File: src/rtl/nibble_serial_alu_ctrl_pkg.sv
// Shared encodings for the nibble-serial add/subtract sequencer.
package nibble_serial_alu_ctrl_pkg;

  typedef enum logic [1:0] {
    OP_ADD = 2'b00,
    OP_SUB = 2'b01,
    OP_ADC = 2'b10,
    OP_SBC = 2'b11
  } op_e;

  typedef enum logic [1:0] {
    ST_IDLE = 2'b00,
    ST_RUN  = 2'b01,
    ST_DONE = 2'b10
  } state_e;

endpackage

File: src/rtl/nibble_serial_alu_ctrl_cla4.sv
// 4-bit carry-lookahead slice; purely combinational, with group generate/propagate.
module nibble_cla4 (
  input  logic [3:0] a4,
  input  logic [3:0] b4,
  input  logic       cin,
  output logic [3:0] s4,
  output logic       cout,
  output logic       g_grp,
  output logic       p_grp
);

  logic [3:0] g;
  logic [3:0] p;
  logic [3:0] c;

  always_comb begin
    g = a4 & b4;
    p = a4 ^ b4;
    c[0] = cin;
    c[1] = g[0] | (p[0] & cin);
    c[2] = g[1] | (p[1] & g[0]) | (p[1] & p[0] & cin);
    c[3] = g[2] | (p[2] & g[1]) | (p[2] & p[1] & g[0]) | (p[2] & p[1] & p[0] & cin);
    g_grp = g[3] | (p[3] & g[2]) | (p[3] & p[2] & g[1]) | (p[3] & p[2] & p[1] & g[0]);
    p_grp = &p;
    cout = g_grp | (p_grp & cin);
    s4 = p ^ c;
  end

endmodule

File: src/rtl/nibble_serial_alu_ctrl.sv
// WIDTH-bit add/subtract sequencer reusing one 4-bit CLA slice, one nibble per cycle, LSB first.
//   state   | meaning
//   IDLE    | waiting for start, ready=1
//   RUN     | one nibble per cycle through the slice, busy=1
//   DONE    | result/flags valid, done pulses; start here chains the next op
module nibble_serial_alu_ctrl
  import nibble_serial_alu_ctrl_pkg::*;
#(
  parameter int WIDTH = 32
) (
  input  logic             clk,
  input  logic             rst_n,
  input  logic             start,
  input  logic [1:0]       op,
  input  logic             carry_in,
  input  logic [WIDTH-1:0] a,
  input  logic [WIDTH-1:0] b,
  output logic             ready,
  output logic             busy,
  output logic             done,
  output logic [WIDTH-1:0] result,
  output logic             flag_n,
  output logic             flag_z,
  output logic             flag_c,
  output logic             flag_v
);

  localparam int SLICES = WIDTH / 4;
  localparam int CNT_W  = (SLICES > 1) ? $clog2(SLICES) : 1;

  state_e           state;
  logic [WIDTH-1:0] a_r;
  logic [WIDTH-1:0] b_r;
  logic [WIDTH-5:0] acc;
  logic             carry_r;
  logic [CNT_W-1:0] cnt;
  logic             a_msb;
  logic             b_msb;

  logic [WIDTH-1:0] b_eff;
  logic             c_init;
  logic [3:0]       s4;
  logic             cout;
  logic [WIDTH-1:0] wide;

  always_comb begin
    b_eff  = b;
    c_init = 1'b0;
    case (op_e'(op))
      OP_ADD: begin b_eff = b;  c_init = 1'b0;     end
      OP_SUB: begin b_eff = ~b; c_init = 1'b1;     end
      OP_ADC: begin b_eff = b;  c_init = carry_in; end
      OP_SBC: begin b_eff = ~b; c_init = carry_in; end
      default: begin b_eff = b; c_init = 1'b0;     end
    endcase
  end

  nibble_cla4 u_cla (
    .a4   (a_r[3:0]),
    .b4   (b_r[3:0]),
    .cin  (carry_r),
    .s4   (s4),
    .cout (cout),
    .g_grp(),
    .p_grp()
  );

  // Newest nibble enters at the top; after SLICES cycles the word is in LSB-first order.
  assign wide = {s4, acc};

  always_ff @(posedge clk or negedge rst_n) begin
    if (!rst_n) begin
      state   <= ST_IDLE;
      a_r     <= '0;
      b_r     <= '0;
      acc     <= '0;
      carry_r <= 1'b0;
      cnt     <= '0;
      a_msb   <= 1'b0;
      b_msb   <= 1'b0;
      ready   <= 1'b1;
      busy    <= 1'b0;
      done    <= 1'b0;
      result  <= '0;
      flag_n  <= 1'b0;
      flag_z  <= 1'b0;
      flag_c  <= 1'b0;
      flag_v  <= 1'b0;
    end else begin
      done <= 1'b0;
      case (state)
        ST_IDLE, ST_DONE: begin
          if (start) begin
            a_r     <= a;
            b_r     <= b_eff;
            carry_r <= c_init;
            cnt     <= '0;
            a_msb   <= a[WIDTH-1];
            b_msb   <= b_eff[WIDTH-1];
            state   <= ST_RUN;
            ready   <= 1'b0;
            busy    <= 1'b1;
          end else begin
            state <= ST_IDLE;
            ready <= 1'b1;
            busy  <= 1'b0;
          end
        end
        ST_RUN: begin
          a_r     <= a_r >> 4;
          b_r     <= b_r >> 4;
          acc     <= wide[WIDTH-1:4];
          carry_r <= cout;
          cnt     <= cnt + 1'b1;
          if (cnt == CNT_W'(SLICES - 1)) begin
            state  <= ST_DONE;
            ready  <= 1'b1;
            busy   <= 1'b0;
            done   <= 1'b1;
            result <= wide;
            flag_n <= s4[3];
            flag_z <= (wide == '0);
            flag_c <= cout;
            flag_v <= (a_msb == b_msb) && (s4[3] != a_msb);
          end
        end
        default: begin
          state <= ST_IDLE;
          ready <= 1'b1;
          busy  <= 1'b0;
        end
      endcase
    end
  end

endmodule

File: config.mk
export PLATFORM = asap7
export DESIGN_NAME = nibble_serial_alu_ctrl
export DESIGN_NICKNAME = d
export VERILOG_FILES = /design/src/rtl/nibble_serial_alu_ctrl_pkg.sv /design/src/rtl/nibble_serial_alu_ctrl_cla4.sv /design/src/rtl/nibble_serial_alu_ctrl.sv
export SDC_FILE = /design/constraint.sdc
export NUM_CORES = 1
export LEC_CHECK = 0
export BUFFER_PORTS_ARGS = -buffer_cell BUFx2_ASAP7_75t_R
export CORE_ASPECT_RATIO = 0.8
export CORE_MARGIN = 1
export CORE_UTILIZATION = 30
export CORNER = BC
export DETAILED_ROUTE_END_ITERATION = 8
export SLEW_MARGIN = 20
export SYNTH_ARGS = -nofsm -noshare
export SYNTH_HDL_FRONTEND = slang
export SYNTH_SLANG_ARGS = --single-unit
File: constraint.sdc
# times in ps, capacitances in fF
create_clock -name clk -period 260 [get_ports clk]
set_input_delay 52 -clock clk [delete_from_list [all_inputs] [get_ports clk]]
set_output_delay 52 -clock clk [all_outputs]
set_load 10 [all_outputs]
==> results.sh, run 1 <==
export IMPL_grt_max_degree=61
export IMPL_fin_crit_ps=249
export IMPL_portBuffers=108
export IMPL_cpPeakStageDelay_ps=46
export IMPL_die_area_sq_um=396
export IMPL_filler_cell_count=1536
export IMPL_async_flop_share=1.00
export IMPL_status="complete, no violations"
export IMPL_p_leak_nw=55.5
export IMPL_gp_congestion=0.524
export IMPL_core_rowCount=58
export IMPL_tns_ps=0
export IMPL_grt_first_pass_wirelength_mm=3.19
export IMPL_critPathKind="flop to output pin"
export IMPL_post_dp_hpwl_mm=1.44
export IMPL_layout_common_cells="137 x DFFASRHQNx1, 137 x TIEHIx1, 109 x BUFx2"
export IMPL_syn2layout_area_growth_pct=22.8
export IMPL_core_area_sq_um=312
export IMPL_path_cells="INVx2 > BUFx3 > BUFx2"
export IMPL_postSynthAreaPerCell_sq_um=0.164
export IMPL_ys_seq_area_frac=0.541
export IMPL_fin_nets=900
export IMPL_required_ps=208
export IMPL_powerDensity_mw_per_mm2=39000
export IMPL_htreeDepth=4
export IMPL_slew_headroom=0.663
export IMPL_endpoint_kind="output pin"
export IMPL_critical_path_top_delay_family="buffers and inverters"
export IMPL_dr_pass1_iters=3
export IMPL_cts_setup_buffers=0
export IMPL_clock_path_buffers=2
export IMPL_synth_area_sq_um=96.0
export IMPL_yosysTopAreaCellShare=0.541
export IMPL_drt_iter0_markers=155
export IMPL_cts_made_buffers=17
export IMPL_grt_usage=0.0637
export IMPL_die_height_um=18.0
export IMPL_tightestPinTransition_ps=108
export IMPL_cts_root_buf="BUFx4"
export IMPL_crit_arrival_ps=197
export IMPL_startpoint_type="flop"
export IMPL_crit_buf_inv=3
export IMPL_cap_viol_max_count=0
export IMPL_rsz0062_at_grt="false"
export IMPL_drt_wl_total_mm=2.02
export IMPL_wl_per_cell_um=2.10
export IMPL_yosys_most_used_dff="DFFASRHQNx1"
export IMPL_fmax_mhz=4010
export IMPL_synth_top_cell_by_area="DFFASRHQNx1"
export IMPL_clk_latency_ps=62
export IMPL_ant_nets=0
export IMPL_hold_viol=0
export IMPL_clock_skew_ps=3.87
export IMPL_worstHoldPathType="primary input to flop"
export IMPL_cts_sink_count=137
export IMPL_crit_slowest_cell="DFFASRHQNx1"
export IMPL_initial_core_util=0.308
export IMPL_via_per_inst=6.63
export IMPL_synthTopCellsByArea="DFFASRHQNx1 54%, XNOR2x2 6.0%, OA22x2 4.1%"
export IMPL_drive_gt1_frac=0.336
export IMPL_finalCritPeriodShare=0.959
export IMPL_fp_dieW_um=22.0
export IMPL_yosys_cell_types_count=30
export IMPL_vias=6347
export IMPL_ys_warnings_count=1
export IMPL_drv_slew=0
export IMPL_cts_tree="built"
export IMPL_grt_ovfl_total=0
export IMPL_ys_seq_elements=137
export IMPL_syn_inst=586
export IMPL_setup_viol=0
export IMPL_power_w=0.00460
export IMPL_insertedDiodeCount=0
export IMPL_ir_drop_mv=9.96
export IMPL_clkSlewWorstSetupHoldPaths_ps=12
export IMPL_first_global_vias=6116
export IMPL_path_max_fanout=26
export IMPL_io_pins=109
export IMPL_drcViolationCount=0
state kept, by name, indices dropped and copies added, names as in the netlist:
signal and count:
result 31, state 2, carry_r 1, acc 28
a_r 32, cnt 3, done 1, ready 1
a_msb 1, b_r 32, flag_c 1, flag_v 1
flag_n 1, b_msb 1, flag_z 1
cell usage after synthesis, types with 2 or more instances:
| cell type | n |
|---|---|
| AND3x1 | 25 |
| OAI22x1 | 5 |
| BUFx2 | 42 |
| AOI21x1 | 28 |
| OAI21x1 | 30 |
| XOR2x2 | 2 |
| OA22x2 | 27 |
| OA21x2 | 34 |
| AO221x1 | 4 |
| DFFASRHQNx1 | 137 |
| AO32x1 | 31 |
| NOR2x1 | 5 |
| AND5x1 | 2 |
| OR2x2 | 2 |
| AND2x2 | 9 |
| AO21x1 | 36 |
| AND4x1 | 8 |
| MAJx2 | 5 |
| INVx1 | 74 |
| OR3x1 | 2 |
| NAND2x1 | 34 |
| XNOR2x2 | 36 |
cell families after synthesis:
family,Yosys count,synth area share
xor gates and xnor gates,38,0.0635
buffers and inverters,119,0.0687
AOI/OAI and AO/OA,196,0.233
and+or+nand+nor,89,0.0843
DFF,137,0.541
other,1,0.000456
adders and majority gates,6,0.00896
layer usage:
| metal | vias to the layer above | global-route usage | routed length, um |
|---|---|---|---|
| M1 | 2351 | - | - |
| M2 | 3662 | 0.151 | 837 |
| M3 | 267 | 0.121 | 957 |
| M4 | 67 | 0.0250 | 162 |
| M5 | 0 | 0.0172 | 58 |
| M6 | 0 | 0 | 0 |
| M7 | - | 0 | 0 |
final timing paths:
path,start,endpoint,cells past startpoint,slack (ps)
min in group asynchronous,rst_n,acc[15],2,9
worst min register to register,b_r[10],b_r[10],1,38
worst min-delay path,a[3],a_r[3],2,4
worst max register to register,cnt[0],result[23],5,43
max in group asynchronous,rst_n,b_r[2],3,173
worst max-delay path,state[0],busy,3,11
power by group:
group	internal (W)	total, W	switching [W]
logic	0.000876	0.00211	0.00124
registers	0.00132	0.00161	0.000285
clock network	0.000546	0.000881	0.000335
area by class of cell:
type	instances	area, sq um	share of cell area
flip-flops and latches	137	51.9	0.440
multi-input cells	329	37.5	0.318
inverters	76	3.38	0.0287
well taps	116	3.38	0.0287
clock buffers	25	4.96	0.0420
repair buffers	131	10.2	0.0863
tie cells	137	5.99	0.0508
clock inverters	7	0.598	0.00507
worst reg2reg max path, stage delays in order (launching register included):
cell and delay (ps):
DFFASRHQNx1 57, OR3x1 31, OR3x1 30, INVx4 18
BUFx6f 29, OA21x2 37
metrics by stage:
| stage | instances | utilization | setup WS (ps) | hold WS (ps) | area (sq um) |
|---|---|---|---|---|---|
| 2_1_floorplan | 722 | - | 60.3 | 26.2 | 102 |
| 3_3_place_gp | 925 | 0.360 | 56.5 | 37.4 | 112 |
| 3_5_place_dp | 925 | 0.360 | 53.5 | 37.6 | 112 |
| 4_1_cts | 958 | 0.378 | 8.04 | 1.30 | 118 |
| 5_1_grt | 958 | 0.378 | 3.34 | 0.309 | 118 |
| 6_report | 958 | 0.378 | 10.7 | 4.10 | 118 |
timing repair:
| item | 4_1_cts | 5_1_grt |
|---|---|---|
| hold endpoints to repair | 2 | 0 |
| hold buffers | 1 | 0 |
| gates resized for setup | 0 | 0 |
Note: power is estimated with default switching activity, not from simulation.
==> run 2: changes to the inputs <==
Settings changed: SETUP_SLACK_MARGIN set to 50.0.
==> results.sh, run 2 (same netlist as run 1, synthesis figures left out) <==
export IMPL_status="complete, no violations"
export IMPL_wl_per_cell_um=2.11
export IMPL_drv_slew=0
export IMPL_cpPeakStageDelay_ps=45
export IMPL_drcViolationCount=0
export IMPL_r2r_slack_ps=55
export IMPL_fp_dieW_um=22.0
export IMPL_cts_sink_count=137
export IMPL_htreeDepth=4
export IMPL_fmax_mhz=4890
export IMPL_grt_usage=0.0642
export IMPL_layout_common_cells="137 x DFFASRHQNx1, 137 x TIEHIx1, 108 x BUFx2"
export IMPL_largest_registers="a_r x32, b_r x32, result x31"
export IMPL_p_leak_nw=56.9
export IMPL_clkSlewWorstSetupHoldPaths_ps=12
export IMPL_powerDensity_mw_per_mm2=39300
export IMPL_final_util=0.382
export IMPL_drt_wl_total_mm=2.04
export IMPL_grt_first_pass_wirelength_mm=3.22
export IMPL_grt_ovfl_total=0
export IMPL_cts_made_buffers=17
export IMPL_design_area_sq_um=119
export IMPL_initial_core_util=0.308
export IMPL_clock_skew_ps=4.14
export IMPL_setup_viol=0
export IMPL_gp_congestion=0.524
export IMPL_die_area_sq_um=396
export IMPL_core_rowCount=58
export IMPL_path_max_fanout=2
export IMPL_syn2layout_area_growth_pct=24.2
export IMPL_hold_viol=0
export IMPL_cts_root_buf="BUFx4"
export IMPL_filler_cell_count=1538
export IMPL_post_dp_hpwl_mm=1.44
export IMPL_core_area_sq_um=312
export IMPL_endpoint_kind="flop"
export IMPL_ant_nets=0
export IMPL_multi_input_area_sq_um=37.5
export IMPL_worstHoldPathType="primary input to flop"
export IMPL_tns_ps=0
export IMPL_post_dp_cell_area_sq_um=112
export IMPL_startpoint_type="flop"
export IMPL_critical_path_top_delay_family="XOR/XNOR gates"
export IMPL_cap_viol_max_count=0
export IMPL_cp_common_cell="XNOR2x2"
export IMPL_fin_nets=910
export IMPL_fin_ws_ps=55.3
export IMPL_first_global_vias=6120
export IMPL_layout_area_seq_sq_um=51.9
export IMPL_portBuffers=108
export IMPL_crit_buf_inv=1
export IMPL_rsz0062_at_grt="true"
export IMPL_via_per_inst=6.66
export IMPL_tightestPinTransition_ps=107
export IMPL_io_pins=109
export IMPL_slew_headroom=0.665
export IMPL_timing_hold_ws_ps=4.11
export IMPL_fin_crit_ps=205
export IMPL_insertedDiodeCount=0
export IMPL_clk_latency_ps=63
export IMPL_dr_pass1_iters=4
export IMPL_required_ps=307
export IMPL_vias=6443
export IMPL_drive_gt1_frac=0.346
export IMPL_drt_iter0_markers=154
export IMPL_crit_arrival_ps=252
export IMPL_crit_slowest_cell="DFFASRHQNx1"
export IMPL_ir_drop_mv=10.2
export IMPL_cts_tree="built"
export IMPL_clock_path_buffers=2
export IMPL_finalCritPeriodShare=0.787
export IMPL_die_height_um=18.0
export IMPL_critPathKind="flop to flop"
export IMPL_path_cells="INVx2 > FAx1 > XNOR2x2 > XNOR2x2 > AND2x4 > AND4x1 > AO32x2"
export IMPL_dp_slack_ps=53.5
export IMPL_grt_max_degree=61
## run 2: report_power, final
group	internal, W	total, W	switching [W]
clock network	0.000546	0.000881	0.000335
logic	0.000940	0.00220	0.00126
registers	0.00132	0.00160	0.000279
## run 2: through the flow
stage | std cells | total power, W
2_1_floorplan | 722 | 0.00342
3_3_place_gp | 925 | 0.00374
3_5_place_dp | 925 | 0.00376
4_1_cts | 963 | 0.00468
5_1_grt | 968 | 0.00485
6_report | 968 | 0.00469
## run 2: worst reg2reg max path: cells and delay by family, from the launching register on
kind	cells	stage delay, ps
and+or+nand+nor	2	36
DFF	1	45
buffers and inverters	1	11
AOI/OAI and AO/OA	1	21
adders and majority gates	1	26
xor gates and xnor gates	2	52
## run 2: metal layers
metal,global-route usage,wire length [um],share of wire,up-vias
M1,-,-,-,2371
M2,0.153,831,0.41,3672
M3,0.122,963,0.47,332
M4,0.0248,184,0.090,68
M5,0.0174,58,0.028,0
M6,0,0,0,0
M7,0,0,0,-
## run 2: cell type report
| type | count | share of cell area |
|---|---|---|
| flip-flops and latches | 137 | 0.436 |
| multi-input cells | 329 | 0.315 |
| repair buffers | 141 | 0.0959 |
| tie cells | 137 | 0.0503 |
| clock buffers | 25 | 0.0416 |
| inverters | 76 | 0.0286 |
| well taps | 116 | 0.0284 |
| clock inverters | 7 | 0.00501 |
## run 2: worst paths after layout
kind / start / cells past startpoint / endpoint
worst min-delay path: a[1] / 2 / a_r[1]
max in group asynchronous: rst_n / 3 / b_r[2]
worst max-delay path: b_r[0] / 7 / flag_z
min in group asynchronous: rst_n / 2 / acc[15]
worst min register to register: b_r[10] / 1 / b_r[10]
worst max register to register: b_r[0] / 7 / flag_z
## run 2: what timing repair did
| action | 4_1_cts | 5_1_grt |
|---|---|---|
| setup endpoints to repair | 3 | 21 |
| gates resized for setup | 7 | 3 |
| hold buffers | 1 | 0 |
| cloned | 1 | 0 |
| endpoints found under the hold margin | 2 | 0 |
| setup buffers | 4 | 5 |
| pin swaps | 1 | 1 |
==> run 3: changes to the inputs <==
Settings changed: ABC_AREA set to 1.
Clock period 260 ps to 170 ps, I/O delays scaled along.
==> results.sh, run 3 <==
export IMPL_p_clk_frac=0.160
export IMPL_grt_max_degree=58
export IMPL_required_ps=216
export IMPL_dp_slack_ps=-10.6
export IMPL_postSynthAreaPerCell_sq_um=0.152
export IMPL_violations="setup timing"
export IMPL_syn2layout_area_growth_pct=42.2
export IMPL_pwr_share_seq=0.273
export IMPL_path_max_fanout=14
export IMPL_hold_end="b_r[31]"
export IMPL_fp_dieW_um=22.4
export IMPL_dr_pass1_iters=4
export IMPL_powerDensity_mw_per_mm2=56000
export IMPL_core_rowCount=60
export IMPL_synthTopCellsByCount="137 x DFFASRHQNx1, 114 x INVx1, 58 x AO21x1"
export IMPL_fin_crit_ps=194
export IMPL_ys_seq_area_frac=0.518
export IMPL_crit_arrival_ps=240
export IMPL_critPathKind="flop to flop"
export IMPL_cap_viol_max_count=0
export IMPL_r2r_slack_ps=-24
export IMPL_gp_congestion=0.526
export IMPL_drive_gt1_frac=0.403
export IMPL_cts_sink_count=137
export IMPL_whs_path_depth=3
export IMPL_clock_path_buffers=2
export IMPL_first_global_vias=7026
export IMPL_cpPeakStageDelay_ps=50
export IMPL_initial_core_util=0.303
export IMPL_syn_inst=658
export IMPL_die_area_sq_um=412
export IMPL_insertedDiodeCount=0
export IMPL_fin_nets=1140
export IMPL_synth_top_cell_by_area="DFFASRHQNx1"
export IMPL_ir_drop_mv=18.7
export IMPL_cts_root_buf="BUFx4"
export IMPL_drv_slew=0
export IMPL_synth_area_sq_um=100
export IMPL_portBuffers=108
export IMPL_power_switching_w=0.00304
export IMPL_worstHoldPathType="primary input to flop"
export IMPL_layout_common_cells="137 x DFFASRHQNx1, 137 x TIEHIx1, 123 x BUFx2"
export IMPL_slew_headroom=0.665
export IMPL_dp_cells=1038
export IMPL_reg2reg_depth=8
export IMPL_vias=7731
export IMPL_fmax_mhz=5150
export IMPL_drcViolationCount=0
export IMPL_tightestPinTransition_ps=107
export IMPL_htreeDepth=4
export IMPL_largest_registers="a_r x32, b_r x32, result x31"
export IMPL_post_dp_hpwl_mm=1.54
export IMPL_min_from="b[31]"
export IMPL_ant_nets=0
export IMPL_clock_skew_ps=4.80
export IMPL_yosysTopAreaCellShare=0.518
export IMPL_via_per_inst=6.44
export IMPL_startpoint_type="flop"
export IMPL_path_cells="INVx4 > BUFx4f > AND2x4 > BUFx4f > NOR2x2 > BUFx6f > BUFx12f > AO221x1"
export IMPL_cts_made_buffers=17
export IMPL_fin_cells=1200
export IMPL_yosys_most_used_dff="DFFASRHQNx1"
export IMPL_synthTopCellsByArea="DFFASRHQNx1 52%, AO221x1 6.3%, XOR2x2 5.6%"
export IMPL_fin_ws_ps=-24.0
export IMPL_yosysMostFrequentCell="DFFASRHQNx1"
export IMPL_drt_iter0_markers=248
export IMPL_core_area_sq_um=331
export IMPL_cp_common_cell="BUFx4f"
export IMPL_rsz0062_at_grt="true"
export IMPL_drt_wl_total_mm=2.40
export IMPL_status="finished with violations"
export IMPL_final_util=0.431
export IMPL_crit_slowest_cell="DFFASRHQNx1"
export IMPL_yosys_cell_types_count=27
export IMPL_io_pins=109
export IMPL_grt_ovfl_total=0
export IMPL_internal_power_w=0.00494
export IMPL_comb_power_share=0.566
export IMPL_die_height_um=18.4
export IMPL_endpoint_kind="flop"
export IMPL_p_leak_nw=77.2
export IMPL_setup_viol=134
export IMPL_async_flop_share=1.00
export IMPL_ys_seq_elements=137
export IMPL_ys_warnings_count=1
export IMPL_tns_ps=-1933
export IMPL_cts_tree="built"
export IMPL_clkSlewWorstSetupHoldPaths_ps=12
export IMPL_grt_usage=0.0718
export IMPL_p_sw_frac=0.381
export IMPL_hold_viol=0
export IMPL_reg2reg_from="state[0]"
export IMPL_finalCritPeriodShare=1.14
export IMPL_grt_first_pass_wirelength_mm=3.73
export IMPL_wl_per_cell_um=2.00
export IMPL_rr_endpoint="b_r[7]"
export IMPL_clk_latency_ps=63
export IMPL_power_w=0.00799
run 3: cell types whose count changed after synthesis, sizes merged, moves of 20 or more:
cell	delta
AND3	+20
AO221	+39
XNOR2	-35
OA22	-26
AO21	+42
OA21	-28
XOR2	+33
INV	+41
NOR2	+44
AOI21	-22
run 3: cell type report:
cell class	instances	area [sq um]
inverters	117	5.79
well taps	120	3.50
multi-input cells	357	39.0
tie cells	137	5.99
flip-flops and latches	137	51.9
clock buffers	25	4.78
repair buffers	301	31.0
clock inverters	5	0.394
fillers	1565	188
repair inverters	1	0.117
run 3: worst max-delay path by stage:
stage,cells after the start,slack [ps],startpoint,to
6_report,8,-24,state[0],b_r[7]
3_3_place_gp,10,-9,a_r[0],flag_z
2_1_floorplan,8,-13,cnt[0],result[0]
4_1_cts,3,-21,state[0],busy
3_5_place_dp,10,-11,a_r[0],flag_z
5_1_grt,8,-28,state[0],b_r[7]
run 3: metrics by stage:
stage               cell area [sq um]  hold slack (ps)
floorplan                         107             8.21
global placement                  120             39.3
detailed placement                120             38.7
CTS                               140            0.510
global route                      143            0.704
finish                            143             3.53
run 3: timing repair:
action / in CTS / in global routing
hold buffers: 52 / 2
gates cloned: 15 / 0
setup buffers: 46 / 17
resized for setup: 180 / 29
setup endpoints to repair: 176 / 176
endpoints found under the hold margin: 49 / 2
pin swaps: 5 / 9
run 3: kinds of logic after synthesis:
kind of cell | count (synthesis) | share of synthesized area
AOI/OAI and AO/OA | 185 | 0.207
other | 1 | 0.000436
adders and majority gates | 1 | 0.00204
xor gates and xnor gates | 36 | 0.0576
and+or+nand+nor | 135 | 0.119
DFF | 137 | 0.518
buffers and inverters | 163 | 0.0958
run 3: layer usage:
| metal | vias up | wire, um | GRT usage |
|---|---|---|---|
| M7 | - | 0 | 0 |
| M6 | 0 | 0 | 0 |
| M5 | 0 | 58 | 0.0175 |
| M4 | 80 | 224 | 0.0251 |
| M3 | 468 | 1160 | 0.140 |
| M2 | 4324 | 959 | 0.170 |
| M1 | 2859 | - | - |
run 3: critical path, delay by kind of cell, from the launching register on:
kind | cells | cell delay (ps)
buffers and inverters | 5 | 68
DFF | 1 | 50
and+or+nand+nor | 2 | 33
AOI/OAI and AO/OA | 1 | 20
run 3: power groups by stage:
stage,clock network (W),logic [W],registers (W)
floorplan,0,0.00282,0.00225
global placement,0,0.00348,0.00219
detailed placement,0,0.00350,0.00220
CTS,0.00129,0.00436,0.00218
global route,0.00133,0.00470,0.00221
finish,0.00128,0.00452,0.00218
